$ cat src/rtl/noc_inject_sequencer.sv
// rtl/noc_inject_sequencer.sv - automatic packet-injection sequencer for the NoC test harness
module noc_inject_sequencer #(
  parameter int N_ROUTERS   = 16,
  parameter int DATA_W      = 10,
  parameter int RID_W       = 5,
  parameter int GAP_CYCLES  = 4,
  parameter int ACK_TIMEOUT = 255
) (
  input  logic                            clk,
  input  logic                            rst_n,
  input  logic                            start,
  input  logic                            mode,
  input  logic [RID_W-1:0]                cfg_router,
  input  logic [DATA_W-1:0]               cfg_data,
  input  logic [N_ROUTERS-1:0]            router_ack,
  output logic [N_ROUTERS*(DATA_W+1)-1:0] out_bus,
  output logic                            busy,
  output logic                            done,
  output logic [RID_W-1:0]                cur_router,
  output logic [7:0]                      pkt_count,
  output logic                            timeout_err,
  output logic                            range_err
);

  localparam int PKT_W = DATA_W + 1;
  localparam int BUS_W = N_ROUTERS * PKT_W;
  localparam logic [7:0] TO_LAST  = 8'(ACK_TIMEOUT - 1);
  localparam logic [7:0] GAP_LAST = 8'(GAP_CYCLES - 1);
  localparam logic [RID_W-1:0] LAST_RID = RID_W'(N_ROUTERS - 1);

  typedef enum logic [1:0] {
    S_IDLE   = 2'd0,
    S_INJECT = 2'd1,
    S_GAP    = 2'd2,
    S_DONE   = 2'd3
  } state_t;

  state_t             state_q, state_d;
  logic               mode_q, mode_d;
  logic [DATA_W-1:0]  data_q, data_d;
  logic [RID_W-1:0]   cur_router_q, cur_router_d;
  logic [7:0]         pkt_count_q, pkt_count_d;
  logic [7:0]         timer_q, timer_d;
  logic               timeout_err_q, timeout_err_d;
  logic               range_err_q, range_err_d;
  logic [BUS_W-1:0]   out_bus_q, out_bus_d;
  logic               busy_q, busy_d;
  logic               done_q, done_d;
  logic               ack_sel;

  // Builds a bus image with only the slot at idx carrying {flag, payload}.
  function automatic logic [BUS_W-1:0] slot_pkt(input logic [RID_W-1:0] idx,
                                                input logic [DATA_W-1:0] d);
    logic [BUS_W-1:0] v;
    v = '0;
    for (int i = 0; i < N_ROUTERS; i++) begin
      if (idx == RID_W'(i)) v[i*PKT_W +: PKT_W] = {1'b1, d};
    end
    return v;
  endfunction

  // Pick the ack bit of the currently targeted router; all other acks are ignored.
  always_comb begin
    ack_sel = 1'b0;
    for (int i = 0; i < N_ROUTERS; i++) begin
      if (cur_router_q == RID_W'(i)) ack_sel = router_ack[i];
    end
  end

  // Next-state and registered-output computation.
  always_comb begin
    state_d       = state_q;
    mode_d        = mode_q;
    data_d        = data_q;
    cur_router_d  = cur_router_q;
    pkt_count_d   = pkt_count_q;
    timer_d       = timer_q;
    timeout_err_d = timeout_err_q;
    range_err_d   = range_err_q;
    out_bus_d     = out_bus_q;

    case (state_q)
      S_IDLE: begin
        if (start) begin
          mode_d        = mode;
          data_d        = cfg_data;
          pkt_count_d   = '0;
          timeout_err_d = 1'b0;
          range_err_d   = 1'b0;
          timer_d       = '0;
          if (mode && (32'(cfg_router) >= N_ROUTERS)) begin
            range_err_d = 1'b1;
            state_d     = S_DONE;
          end else begin
            cur_router_d = mode ? cfg_router : '0;
            out_bus_d    = slot_pkt(cur_router_d, cfg_data);
            state_d      = S_INJECT;
          end
        end
      end
      S_INJECT: begin
        if (ack_sel) begin
          pkt_count_d = (pkt_count_q == 8'hFF) ? pkt_count_q : pkt_count_q + 8'd1;
          out_bus_d   = '0;
          timer_d     = '0;
          state_d     = S_GAP;
        end else if (timer_q == TO_LAST) begin
          timeout_err_d = 1'b1;
          out_bus_d     = '0;
          timer_d       = '0;
          state_d       = S_GAP;
        end else begin
          timer_d = timer_q + 8'd1;
        end
      end
      S_GAP: begin
        if (timer_q == GAP_LAST) begin
          timer_d = '0;
          if (!mode_q && (cur_router_q < LAST_RID)) begin
            cur_router_d = cur_router_q + RID_W'(1);
            data_d       = data_q + DATA_W'(1);
            out_bus_d    = slot_pkt(cur_router_d, data_d);
            state_d      = S_INJECT;
          end else begin
            state_d = S_DONE;
          end
        end else begin
          timer_d = timer_q + 8'd1;
        end
      end
      default: begin
        state_d = S_IDLE;
      end
    endcase

    busy_d = (state_d == S_INJECT) || (state_d == S_GAP);
    done_d = (state_d == S_DONE);
  end

  // State and output registers; reset aborts any run and clears the bus at once.
  always_ff @(posedge clk or negedge rst_n) begin
    if (!rst_n) begin
      state_q       <= S_IDLE;
      mode_q        <= 1'b0;
      data_q        <= '0;
      cur_router_q  <= '0;
      pkt_count_q   <= '0;
      timer_q       <= '0;
      timeout_err_q <= 1'b0;
      range_err_q   <= 1'b0;
      out_bus_q     <= '0;
      busy_q        <= 1'b0;
      done_q        <= 1'b0;
    end else begin
      state_q       <= state_d;
      mode_q        <= mode_d;
      data_q        <= data_d;
      cur_router_q  <= cur_router_d;
      pkt_count_q   <= pkt_count_d;
      timer_q       <= timer_d;
      timeout_err_q <= timeout_err_d;
      range_err_q   <= range_err_d;
      out_bus_q     <= out_bus_d;
      busy_q        <= busy_d;
      done_q        <= done_d;
    end
  end

  assign out_bus     = out_bus_q;
  assign busy        = busy_q;
  assign done        = done_q;
  assign cur_router  = cur_router_q;
  assign pkt_count   = pkt_count_q;
  assign timeout_err = timeout_err_q;
  assign range_err   = range_err_q;

endmodule

$ cat config.mk
export PLATFORM = ihp-sg13g2
export DESIGN_NAME = noc_inject_sequencer
export DESIGN_NICKNAME = d
export VERILOG_FILES = /design/src/rtl/noc_inject_sequencer.sv
export SDC_FILE = /design/constraint.sdc
export NUM_CORES = 1
export LEC_CHECK = 0
export ABC_CLOCK_PERIOD_IN_PS = 2000
export BUFFER_PORTS_ARGS = -buffer_cell sg13g2_buf_4
export CAP_MARGIN = 15
export CORE_MARGIN = 20
export CORE_UTILIZATION = 35
export CTS_CLUSTER_SIZE = 7
export DETAILED_ROUTE_END_ITERATION = 6
export PLACE_DENSITY = 0.52
export SYNTH_ARGS = -nofsm -noshare
export SYNTH_HDL_FRONTEND = slang
export SYNTH_SLANG_ARGS = --single-unit
export TNS_END_PERCENT = 20
$ cat constraint.sdc
create_clock -name clk -period 2 [get_ports clk]
set_input_delay 0.4 -clock clk [delete_from_list [all_inputs] [get_ports clk]]
set_output_delay 0.4 -clock clk [all_outputs]
set_load 0.005 [all_outputs]
# After elaboration in Yosys (flattened, before gate mapping)
# Cells that the tools add are included.
# classes
add_sub_neg,4
order_cmp,2
n_eq_ne,62
n_reduce_logical,18
mux,85
# ops
op,count
176-bit two-way mux,6
176-bit case mux with 3 select lines,1
11-bit two-way mux,32
5-bit by 4-bit == test with 1-bit output (second input constant),24
5-bit by 3-bit == test with 1-bit output (second input constant),12
8-bit two-way mux,6
5-bit by 2-bit == test with 1-bit output (second input constant),6
10-bit two-way mux,3
5-bit two-way mux,5
8-bit case mux with 3 select lines,1
1-bit two-way mux,20
10-bit case mux with 2 select lines,1
8-bit by 1-bit adder with 8-bit output (second input constant),2
8-bit == test (second input constant),2
2-bit inequality test (second input constant),8
8-bit case mux with 2 select lines,1
5-bit by 1-bit == test with 1-bit output (second input constant),3
5-bit logical NOT,3
2-bit two-way mux,6
4-bit AND reduction,3
10-bit by 1-bit adder with 10-bit output (second input constant),1
5-bit case mux with 2 select lines,1
8-bit by 2-bit == test with 1-bit output (second input constant),1
2-bit == test (second input constant),3
other kinds (16),20
# word_totals
ff_bits,214
wordCells,182
out_inout_bits,193
inputBits,35

# Depth between registers and ports, before layout
# Gate-level depths: netlist (run 1).
# logic_depth
word_depth,21
ltp_mapped,11
mapped_depth_nobuf,6

# Least setup slack after synthesis (run 1)
# Ideal clock, no wire load.
# synth_path
path_type,input -> register
start,input port router_ack[0]
end,register out_bus_q[42] (netlist: out_bus[42])
required_ps,1878
path_buffers,3
slack_ps,287
arrival_time_ps,1591
path_stages,9
setup_ps,122
path_cell_list,mux2_1 > mux2_1 > a221oi_1 > nand4_1 > nand3_1 > buf_8 > buf_16 > buf_16 > mux2_1
# synth_between
elab_chain_cells,18
elab_cells_between_ends,20
cone_classes,1 x eq/ne; 18 x mux; 1 x reduce/logical
# synth_rtl
element,line,rtl
"start, declared",15,"input logic [N_ROUTERS-1:0] router_ack,"
1-bit two-way mux * (16 in series),66,if (cur_router_q == RID_W'(i)) ack_sel = router_ack[i];
3-bit inequality test (no source line) / 176-bit two-way mux (equally long branches),--,
6-bit AND reduction (no source line) / 176-bit case mux with 3 select lines (equally long branches),--,
"end signal, assigned",163,out_bus_q <= out_bus_d;
"end, declared",46,"logic [BUS_W-1:0] out_bus_q, out_bus_d;"
# Every way passes the cells marked *; elsewhere a longest branch is shown, timed or not.
# A chain may end at the register's enable or synchronous reset.

# Final worst setup path (run 1)
# layout_path
start,register cur_router_q[1] (netlist: cur_router[1])
end,register out_bus_q[110] (netlist: out_bus[110])
# layout_between
elab_chain_cells,19
elab_cells_between_ends,44
cone_classes,1 x add/sub; 1 x order compare; 18 x eq/ne; 21 x mux; 3 x reduce/logical
# layout_rtl
element,line,rtl
"start, declared",41,"logic [RID_W-1:0] cur_router_q, cur_router_d;"
"start signal, assigned",158,cur_router_q <= cur_router_d;
5-bit logical NOT,66,
1-bit two-way mux (16 in series),66,
3-bit inequality test (no source line) / 176-bit two-way mux (equally long branches),--,
6-bit AND reduction (no source line) / 176-bit case mux with 3 select lines (equally long branches),--,
# Parallel ways exist; a longest one is shown, timed or not. The select of a mux whose other input is x is not followed.

==> flow_summary.yaml, run 1 <==
die:
  row_count: 64
  die_w_um: 285
  fp.dieH_um: 285
  die_area_um2: 81300
  core_area_um2: 59200
  n_tap_cell: 0
  start_util: 0.355
  num_io_pins: 228
routing:
  drtAntennaViolNets: 0
  drt_first_iter_violations: 456
  vias: 9463
  drcViolationCount: 0
  wl_mm: 55.3
  first_pass_iters: 5
  viasPerCell: 6.35
  post_drt_wl_per_cell_um: 37.1
timing:
  finalWorstSetupSlack_ns: 0.181
  maxSlewHeadroom: 0.802
  period_needed_ns: 1.82
  fin_setup_tns_ns: 0
  rsz0062_at_grt: "no"
  worstMarginPinSlew_ns: 0.497
  slew_violations: 0
  fmax_ghz: 0.550
  period_share: 0.909
  skew_ns: 0.00875
  finalSetupViolCount: 0
  drv_fanout: 0
  hold_viol: 0
global_routing:
  grt_overflow: 0
  grt_pass1_wl_mm: 79.4
  antenna_found_initial: 0
  grt_pass1_vias: 9762
  grt_max_degree: 9
  grt_util_all_layers: 0.0878
worst_setup_path:
  crit_arrival_ns: 1.99
  path_depth: 10
  cp_common_cell: "buf_1"
  worstPathRequired_ns: 2.17
  path_buf_inv: 4
  r2r_cells: 10
  crit_path_max_fanout: 8
  criticalPathCategory: "register to register"
  crit_path_max_incr_delay_ns: 0.26
  slowest_stage: "and4_1"
  worst_setup_path_end_kind: "register"
  crit_family: "simple AND/OR/NAND/NOR gates"
  cp-start-kind: "register"
  crit_chain: "buf_1 > and4_1 > nand3b_1 > and3_1 > nand4_1 > nand3_1 > buf_8 > buf_1 > buf_1 > mux2_1"
run_status:
  status: "complete, no violations"
clocking:
  clock_path_buffers: 3
  cts_hold_buffers: 0
  post-cts-setup-buffers: 0
  cts_tree: "built"
  clock_sinks: 214
  cts_resized: 0
  htreeDepth: 3
  clk_latency_ns: 0.30
  path_clk_slew_ns: 0.03
  root_buffer: "buf_8"
  cts_buffers: 40
placement:
  dp_cells: 1448
  portBuffers: 227
  dp_hpwl_mm: 44.2
  place_congestion: 0.517
  pre_cts_ws_ns: 0.107
logic_synthesis:
  ys_seq_area_frac: 0.498
  yosysWarnings: 1
  netlist_instances: 1157
  mappedNetlistArea_um2: 21000
  ys_ff_latch: 214
  synth_area_leaders: "dfrbpq_1, mux2_1, o21ai_1"
  ys_types: 30
  syn_area_per_cell_um2: 18.2
  synth_nets: 1192
  synth_area_leader_cell: "dfrbpq_1"
  yosysTopAreaCellShare: 0.498
job:
  max_cap_viol_count: 0
pwr:
  power_mw: 17.5
  peakVddDrop_v: 0.0135
  power_density_nw_per_um2: 671
  p_leak_nw: 2270
worst_hold_path:
  whs_path_depth: 2
  hold_class: "register to register"
finish:
  drive_gt1_frac: 0.207
  syn_to_final_growth_pct: 24.0
  instances_no_fill: 1490
  diodes: 0
  postLayoutCoreUtil: 0.441
  nNetsFinal: 1525
-- worst reg2reg max path: cells and delay by family, from the launching register on --
| kind | cells | stage delay (ns) |
|---|---|---|
| AND/OR/NAND/NOR | 5 | 0.75 |
| flip-flops | 1 | 0.24 |
| multiplexers | 1 | 0.15 |
| buffers and inverters | 4 | 0.55 |
-- registers in the layout (all words and copies together), names as in the netlist --
register	cells
range_err	1
timer_q	8
cur_router	5
mode_q	1
out_bus	176
done	1
state_q	2
timeout_err	1
busy	1
data_q	10
pkt_count	8
-- layout by cell type (no fill, tap or decap), drive strengths merged --
cell type and n:
buf 460, dfrbpq 214, nand2 212, mux2 191
o21ai 181, nor2 29, nand3 26, nand2b 24
and2 22, a21oi 18, inv 16, nor4 11
nand4 11, nor2b 9, a22oi 9, or2 8
xnor2 8, xor2 8, and3 7, nor3 7
and4 6, a21o 6, or3 3, a221oi 2
nand3b 1, or4 1
-- worst paths after layout --
path | slack (ns) | to | start
max in group asynchronous | 1.03 | out_bus[139] | rst_n
hold reg to reg | 0.31 | data_q[8] | data_q[8]
min in group asynchronous | 0.33 | pkt_count[0] | rst_n
hold / removal | 0.31 | data_q[8] | data_q[8]
setup reg to reg | 0.18 | out_bus[110] | cur_router[1]
setup / recovery | 0.18 | out_bus[110] | cur_router[1]
-- layer usage --
metal   up-vias  global-route usage  wire length [um]
Metal1     4780                   -                 -
Metal2     4488               0.208             28300
Metal3      189               0.149             25900
Metal4        6                   0              1010
Metal5        -                   0                48
-- synthesized netlist by cell type --
library cell and number:
nand3_1 26, and4_1 6, a221oi_1 2, nor3_2 1, dfrbpq_1 214, or2_1 8
buf_1 98, buf_2 6, nor2_1 29, nor3_1 6, nand2b_1 24, and2_1 22
and3_1 7, o21ai_1 181, a22oi_1 9, or3_1 3, a21oi_1 18, mux2_1 191
buf_8 7, a21o_1 6, buf_16 16, nand4_1 11, xnor2_1 8, nor2b_1 9
or4_1 1, xor2_1 8, nor4_1 11, nand3b_1 1, nand2_1 212, inv_1 16
-- per-stage QoR --
stage	hold WS (ns)	instance area (um^2)
after detailed placement	0.296	24400
final	0.307	26100
after global routing	0.313	26100
after global placement	0.293	24400
after CTS	0.303	26100
after floorplan	0.282	21000
-- logic make-up after synthesis --
group | after synthesis | synth area share
and+or+nand+nor | 377 | 0.148
AOI/OAI and AO/OA | 216 | 0.0954
DFF | 214 | 0.498
muxes | 191 | 0.165
buffers and inverters | 143 | 0.0829
xor gates and xnor gates | 16 | 0.0110
-- layout make-up --
class | count | area, um^2
timing repair buffer | 418 | 5020
clock buffer | 42 | 1690
fill | 3513 | 33100
multi-input combinational | 800 | 8810
sequential | 214 | 10500
inverter | 16 | 87.1
-- where the power goes --
| group | switching (mW) | total (mW) | internal [mW] |
|---|---|---|---|
| combinational | 2.86 | 6.15 | 3.28 |
| sequential | 0.412 | 7.32 | 6.90 |
| clock | 1.36 | 4.05 | 2.68 |
Note: power is estimated with default switching activity, not from simulation.
==> inputs of run 2 (changes only) <==
--- a/config.mk
+++ b/config.mk
@@ -7,5 +7,5 @@
 export LEC_CHECK = 0
 export ABC_CLOCK_PERIOD_IN_PS = 2000
-export BUFFER_PORTS_ARGS = -buffer_cell sg13g2_buf_4
+export BUFFER_PORTS_ARGS = -buffer_cell sg13g2_buf_2
 export CAP_MARGIN = 15
 export CORE_MARGIN = 20
==> constraint.sdc (replaced) <==
create_clock -name clk -period 2 [get_ports clk]
set_input_delay 0.3 -clock clk [delete_from_list [all_inputs] [get_ports clk]]
set_output_delay 0.3 -clock clk [all_outputs]
set_load 0.005 [all_outputs]
==> run 2 against run 1 <==
Utilization shrank 2.4 points; design area shrank 5.4%; sequential cell count stayed put; worst hold slack improved by 0.0019 ns; die area did not move; fmax increased by 1.3%; global-route usage shrank 0.094 points; sequential power decreased by 0.5%; power down 2.8%; clock skew grew 0.00088 ns; highest routed layer unchanged.
==> flow_summary.yaml, run 2 (synthesis gave the netlist of run 1 again) <==
global_routing:
  gr-usage-metal3: 0.147
  grtUsagemetal2: 0.202
  antenna_found_initial: 0
  grt_util_all_layers: 0.0868
  grt_max_degree: 9
  grt.busiest_layer: "Metal2"
  grt_pass1_vias: 9822
  grt_overflow: 0
  grt_pass1_wl_mm: 78.6
  grt_use_metal4: 0.00448
clocking:
  clock_path_buffers: 3
  cts_buffers: 40
  cts_hold_buffers: 0
  cts_tree: "built"
  root_buffer: "buf_8"
  clk_latency_ns: 0.30
  clock_sinks: 214
  htreeDepth: 3
  path_clk_slew_ns: 0.03
finish:
  fin_area_um2: 24700
  drive_gt1_frac: 0.207
  multi_input_area_um2: 8810
  nFillCells: 3597
  syn_to_final_growth_pct: 17.3
  final_cell_mix: "buf_2, dfrbpq_1, nand2_1"
  final_common_cell: "buf_2"
  largest_reg_flops: 176
  regArea_um2: 10500
  nNetsFinal: 1518
  diodes: 0
timing:
  finalSetupViolCount: 0
  slew_violations: 0
  fin_setup_tns_ns: 0
  skew_ns: 0.00963
  maxSlewHeadroom: 0.840
  finalWorstSetupSlack_ns: 0.205
  hold_viol: 0
  timing.hold.ws_ns: 0.309
  period_needed_ns: 1.80
  drv_fanout: 0
  fmax_ghz: 0.557
  period_share: 0.898
  worstMarginPinSlew_ns: 0.400
  rsz0062_at_grt: "no"
pwr:
  p_leak_nw: 2320
  power_mw: 17.0
  power_density_nw_per_um2: 690
  peakVddDrop_v: 0.0123
  power_frac_seq: 0.428
  switching_share: 0.269
  power_frac_clock: 0.238
  p_int_mw: 12.4
  p_comb_frac: 0.335
  switchingPower_mw: 4.59
routing:
  viasPerCell: 6.32
  drcViolationCount: 0
  drt_first_iter_violations: 471
  first_pass_iters: 4
  wl_mm: 54.8
  post_drt_wl_per_cell_um: 36.9
  drtAntennaViolNets: 0
  vias: 9379
placement:
  place_area_um2: 23000
  place_congestion: 0.521
  portBuffers: 227
  pre_cts_ws_ns: 0.155
  dp_hpwl_mm: 43.7
die:
  start_util: 0.355
  num_io_pins: 228
  core_area_um2: 59200
  die_area_um2: 81300
  die_w_um: 285
  n_tap_cell: 0
  fp.dieH_um: 285
  row_count: 64
worst_setup_path:
  criticalPathCategory: "register to register"
  path_buf_inv: 3
  cp-start-kind: "register"
  slowest_stage: "dfrbpq_1"
  worstPathRequired_ns: 2.17
  crit_family: "multiplexers"
  crit_path_max_incr_delay_ns: 0.24
  crit_path_max_fanout: 8
  crit_chain: "mux2_1 > mux2_1 > a221oi_1 > nand4_1 > nand3_1 > buf_4 > buf_8 > buf_1 > mux2_1"
  crit_arrival_ns: 1.96
  worst_setup_path_end_kind: "register"
  cp_common_cell: "mux2_1"
worst_hold_path:
  hold_class: "register to register"
job:
  max_cap_viol_count: 0
run_status:
  status: "complete, no violations"
[run 2: worst paths after layout]
check | start | end | depth (start not counted) | slack, ns
max | cur_router[1] | out_bus[144] | 9 | 0.20
min | data_q[9] | data_q[9] | 2 | 0.31
max reg2reg | cur_router[1] | out_bus[144] | 9 | 0.20
min reg2reg | data_q[9] | data_q[9] | 2 | 0.31
max in group asynchronous | rst_n | out_bus[32] | 4 | 1.05
min in group asynchronous | rst_n | out_bus[2] | 2 | 0.43
[run 2: tightest hold or removal path, cell delays in order (launching register included)]
cell      delay [ns]
dfrbpq_1        0.19
inv_1           0.04
a22oi_1         0.05
[run 2: power by group through the flow]
stage                     clock network, mW  logic (mW)  registers, mW
final                                  4.04        5.70           7.28
after CTS                              4.07        5.72           7.30
after floorplan                           0        4.83           7.20
after global placement                    0        5.68           7.34
after global routing                   4.23        6.14           7.36
after detailed placement                  0        5.71           7.34
[run 2: layout make-up]
class	instances	area share
Sequential cell	214	0.425
Multi-Input combinational cell	800	0.357
Timing Repair Buffer	411	0.146
Clock buffer	42	0.0684
Inverter	16	0.00353
[run 2: through the flow]
step           instances  utilization
5_1_grt             1483        0.417
2_1_floorplan       1157            -
4_1_cts             1482        0.417
3_3_place_gp        1440        0.388
3_5_place_dp        1440        0.388
6_report            1483        0.417
[run 2: per-layer routing]
| layer | share of wire | wire (um) | vias up |
|---|---|---|---|
| Metal1 | - | - | 4768 |
| Metal2 | 0.51 | 27700 | 4420 |
| Metal3 | 0.47 | 25600 | 187 |
| Metal4 | 0.027 | 1500 | 4 |
| Metal5 | 0.00035 | 19 | - |
[run 2: what timing repair did]
| item | in CTS | in global routing |
|---|---|---|
| setup buffers | 0 | 1 |
| gates resized for setup | 0 | 0 |
| endpoints found under the setup margin | 0 | 3 |
==> inputs of run 3 (changes only) <==
- ABC_AREA: unset -> 1
==> run 3 against run 2 <==
Final cell count increased by 25%; clock skew increased by 0.0042 ns; via count grew 18%; sequential share of layout area decreased by 1.5 points; sequential power decreased by 0.7%; worst hold slack got worse by 0.070 ns; critical path type unchanged; largest cell class unchanged.
==> flow_summary.yaml, run 3 <==
logic_synthesis:
  mappedNetlistArea_um2: 21100
  synth_simple_gate_area_frac: 0.325
  synth_commonest_cells: "nand2_1, dfrbpq_1, a22oi_1, nand2b_1, inv_1"
  synth_nets: 1488
  synth_area_leader_cell: "dfrbpq_1"
  synth-xor-area-share: 0.00551
  ys_types: 28
  netlist_instances: 1453
  synth_area_leaders: "dfrbpq_1, nand2_1, a22oi_1"
  yosysWarnings: 1
  muxShareOfSynthArea: 0
  synth_ff_type: "dfrbpq_1"
  synth-compound-area-share: 0.0981
  syn_area_per_cell_um2: 14.5
  ys_seq_area_frac: 0.497
  yosysMostFrequentCell: "nand2_1"
  yosysTopAreaCellShare: 0.497
  synth_comb_area_leader: "simple AND/OR/NAND/NOR gates"
  ys_ff_latch: 214
die:
  die_w_um: 285
  num_io_pins: 228
  die_area_um2: 81500
  n_tap_cell: 0
  row_count: 64
  start_util: 0.355
  fp.dieH_um: 285
  core_area_um2: 59300
routing:
  wl_metal4_mm: 2.40
  post_drt_wl_per_cell_um: 32.6
  vias: 11100
  drtAntennaViolNets: 0
  wl_mm: 60.4
  dr_wl_metal3_mm: 28.3
  drt_first_iter_violations: 604
  wl_metal2_mm: 29.7
  drcViolationCount: 0
  first_pass_iters: 4
  viasPerCell: 5.99
clocking:
  clock_sinks: 214
  root_buffer: "buf_8"
  cts_buffers: 40
  path_clk_slew_ns: 0.03
  htreeDepth: 3
  clk_latency_ns: 0.30
  clock_path_buffers: 3
  cts_tree: "built"
timing:
  period_needed_ns: 1.87
  skew_ns: 0.0138
  fmax_ghz: 0.533
  finalSetupViolCount: 0
  slew_violations: 0
  hold_viol: 0
  period_share: 0.937
  worstMarginPinSlew_ns: 0.407
  rsz0062_at_grt: "no"
  drv_fanout: 0
  maxSlewHeadroom: 0.838
finish:
  nFillCells: 3756
  diodes: 0
  drive_gt1_frac: 0.200
  postLayoutCoreUtil: 0.431
  largest_reg_flops: 176
  final_common_cell: "nand2_1"
  final_cell_mix: "nand2_1, buf_2, dfrbpq_1"
  syn_to_final_growth_pct: 21.2
  nNetsFinal: 1886
pwr:
  switchingPower_mw: 4.87
  p_int_mw: 11.3
  switching_share: 0.301
  power_frac_seq: 0.447
  p_comb_frac: 0.302
  power_density_nw_per_um2: 633
  peakVddDrop_v: 0.0108
  power_frac_clock: 0.251
  power_mw: 16.2
  p_leak_nw: 2240
worst_setup_path:
  cp-start-kind: "register"
  crit_arrival_ns: 2.05
  worst_setup_path_end_kind: "register"
  criticalPathCategory: "register to register"
  crit_path_max_fanout: 8
  worstPathRequired_ns: 2.18
placement:
  dp_hpwl_mm: 49.3
  place_congestion: 0.535
  portBuffers: 227
global_routing:
  grt_overflow: 0
  grt_pass1_wl_mm: 87.5
  antenna_found_initial: 0
  grt_pass1_vias: 11500
  grt_util_all_layers: 0.0957
  grt_max_degree: 9
run_status:
  status: "complete, no violations"
worst_hold_path:
  hold_class: "primary input to register"
job:
  max_cap_viol_count: 0
==> run 3: cell types whose count changed after synthesis, moves of 29 or more <==
cell | previous run | this run
nand2b_1 | 24 | 92
buf_1 | 98 | 41
nand2_1 | 212 | 544
nor2_1 | 29 | 58
o21ai_1 | 181 | 77
mux2_1 | 191 | 0
a22oi_1 | 9 | 110
nand3_1 | 26 | 61
inv_1 | 16 | 80
==> run 3: layout make-up <==
type	count	area, um^2	area share
sequential	214	10500	0.410
timing repair buffer	446	3860	0.151
clock buffer	42	1690	0.0660
multi-input combinational	1063	9050	0.354
inverter	86	479	0.0187
==> run 3: kinds of logic after synthesis <==
logic type,count (synthesis)
AND/OR/NAND/NOR,849
flip-flops,214
AO/OA/AOI/OAI,206
buffers and inverters,176
XOR/XNOR,8
==> run 3: critical path, stage by stage (launching register included) <==
cell      delay, ns
dfrbpq_1       0.25
nand2_2        0.06
buf_1          0.12
nor2_1         0.08
nor2_1         0.07
nand3_1        0.12
and2_1         0.13
nor3_2         0.13
nor2b_1        0.17
buf_8          0.12
buf_8          0.08
buf_1          0.14
buf_2          0.18
nand2b_1       0.08
nand2_1        0.04
==> run 3: per-stage QoR <==
stage               std cells  area (um^2)  hold WS [ns]  setup WS (ns)  TNS (ns)
finish                   1851        25600         0.239          0.125         0
global placement         1800        23800         0.276          0.131         0
CTS                      1843        25500         0.213         0.0316         0
floorplan                1453        21100         0.273          0.604         0
detailed placement       1801        23800         0.279        -0.0225   -0.0510
global route             1851        25600         0.219       0.000580         0
==> run 3: what timing repair did <==
| item | in CTS | in global routing |
|---|---|---|
| hold buffers | 0 | 0 |
| endpoints found under the setup margin | 10 | 65 |
| resized for setup | 2 | 4 |
| setup buffers | 0 | 8 |
| hold endpoints to repair | 0 | 0 |
| pin swaps | 0 | 4 |
==> run 3: final timing paths <==
kind | from | end | slack [ns] | cells after the start
hold / removal | mode | mode_q | 0.24 | 3
min in group asynchronous | rst_n | out_bus[55] | 0.39 | 2
setup / recovery | cur_router[0] | out_bus[49] | 0.13 | 14
setup reg to reg | cur_router[0] | out_bus[49] | 0.13 | 14
max in group asynchronous | rst_n | out_bus[118] | 1.05 | 4
hold reg to reg | out_bus[120] | out_bus[120] | 0.28 | 2
==> run 3: power by group through the flow <==
stage | registers [mW] | clock network, mW | logic, mW
3_3_place_gp | 7.27 | 0 | 4.76
5_1_grt | 7.29 | 4.25 | 5.42
4_1_cts | 7.23 | 4.09 | 4.82
6_report | 7.23 | 4.06 | 4.89
2_1_floorplan | 7.17 | 0 | 3.30
3_5_place_dp | 7.27 | 0 | 4.79
==> run 3: per-layer routing <==
| metal | part of all wire | track usage | vias to the layer above |
|---|---|---|---|
| Metal5 | 0.00033 | 0 | - |
| Metal4 | 0.040 | 0.00271 | 3 |
| Metal1 | - | - | 5670 |
| Metal3 | 0.47 | 0.161 | 270 |
| Metal2 | 0.49 | 0.226 | 5146 |
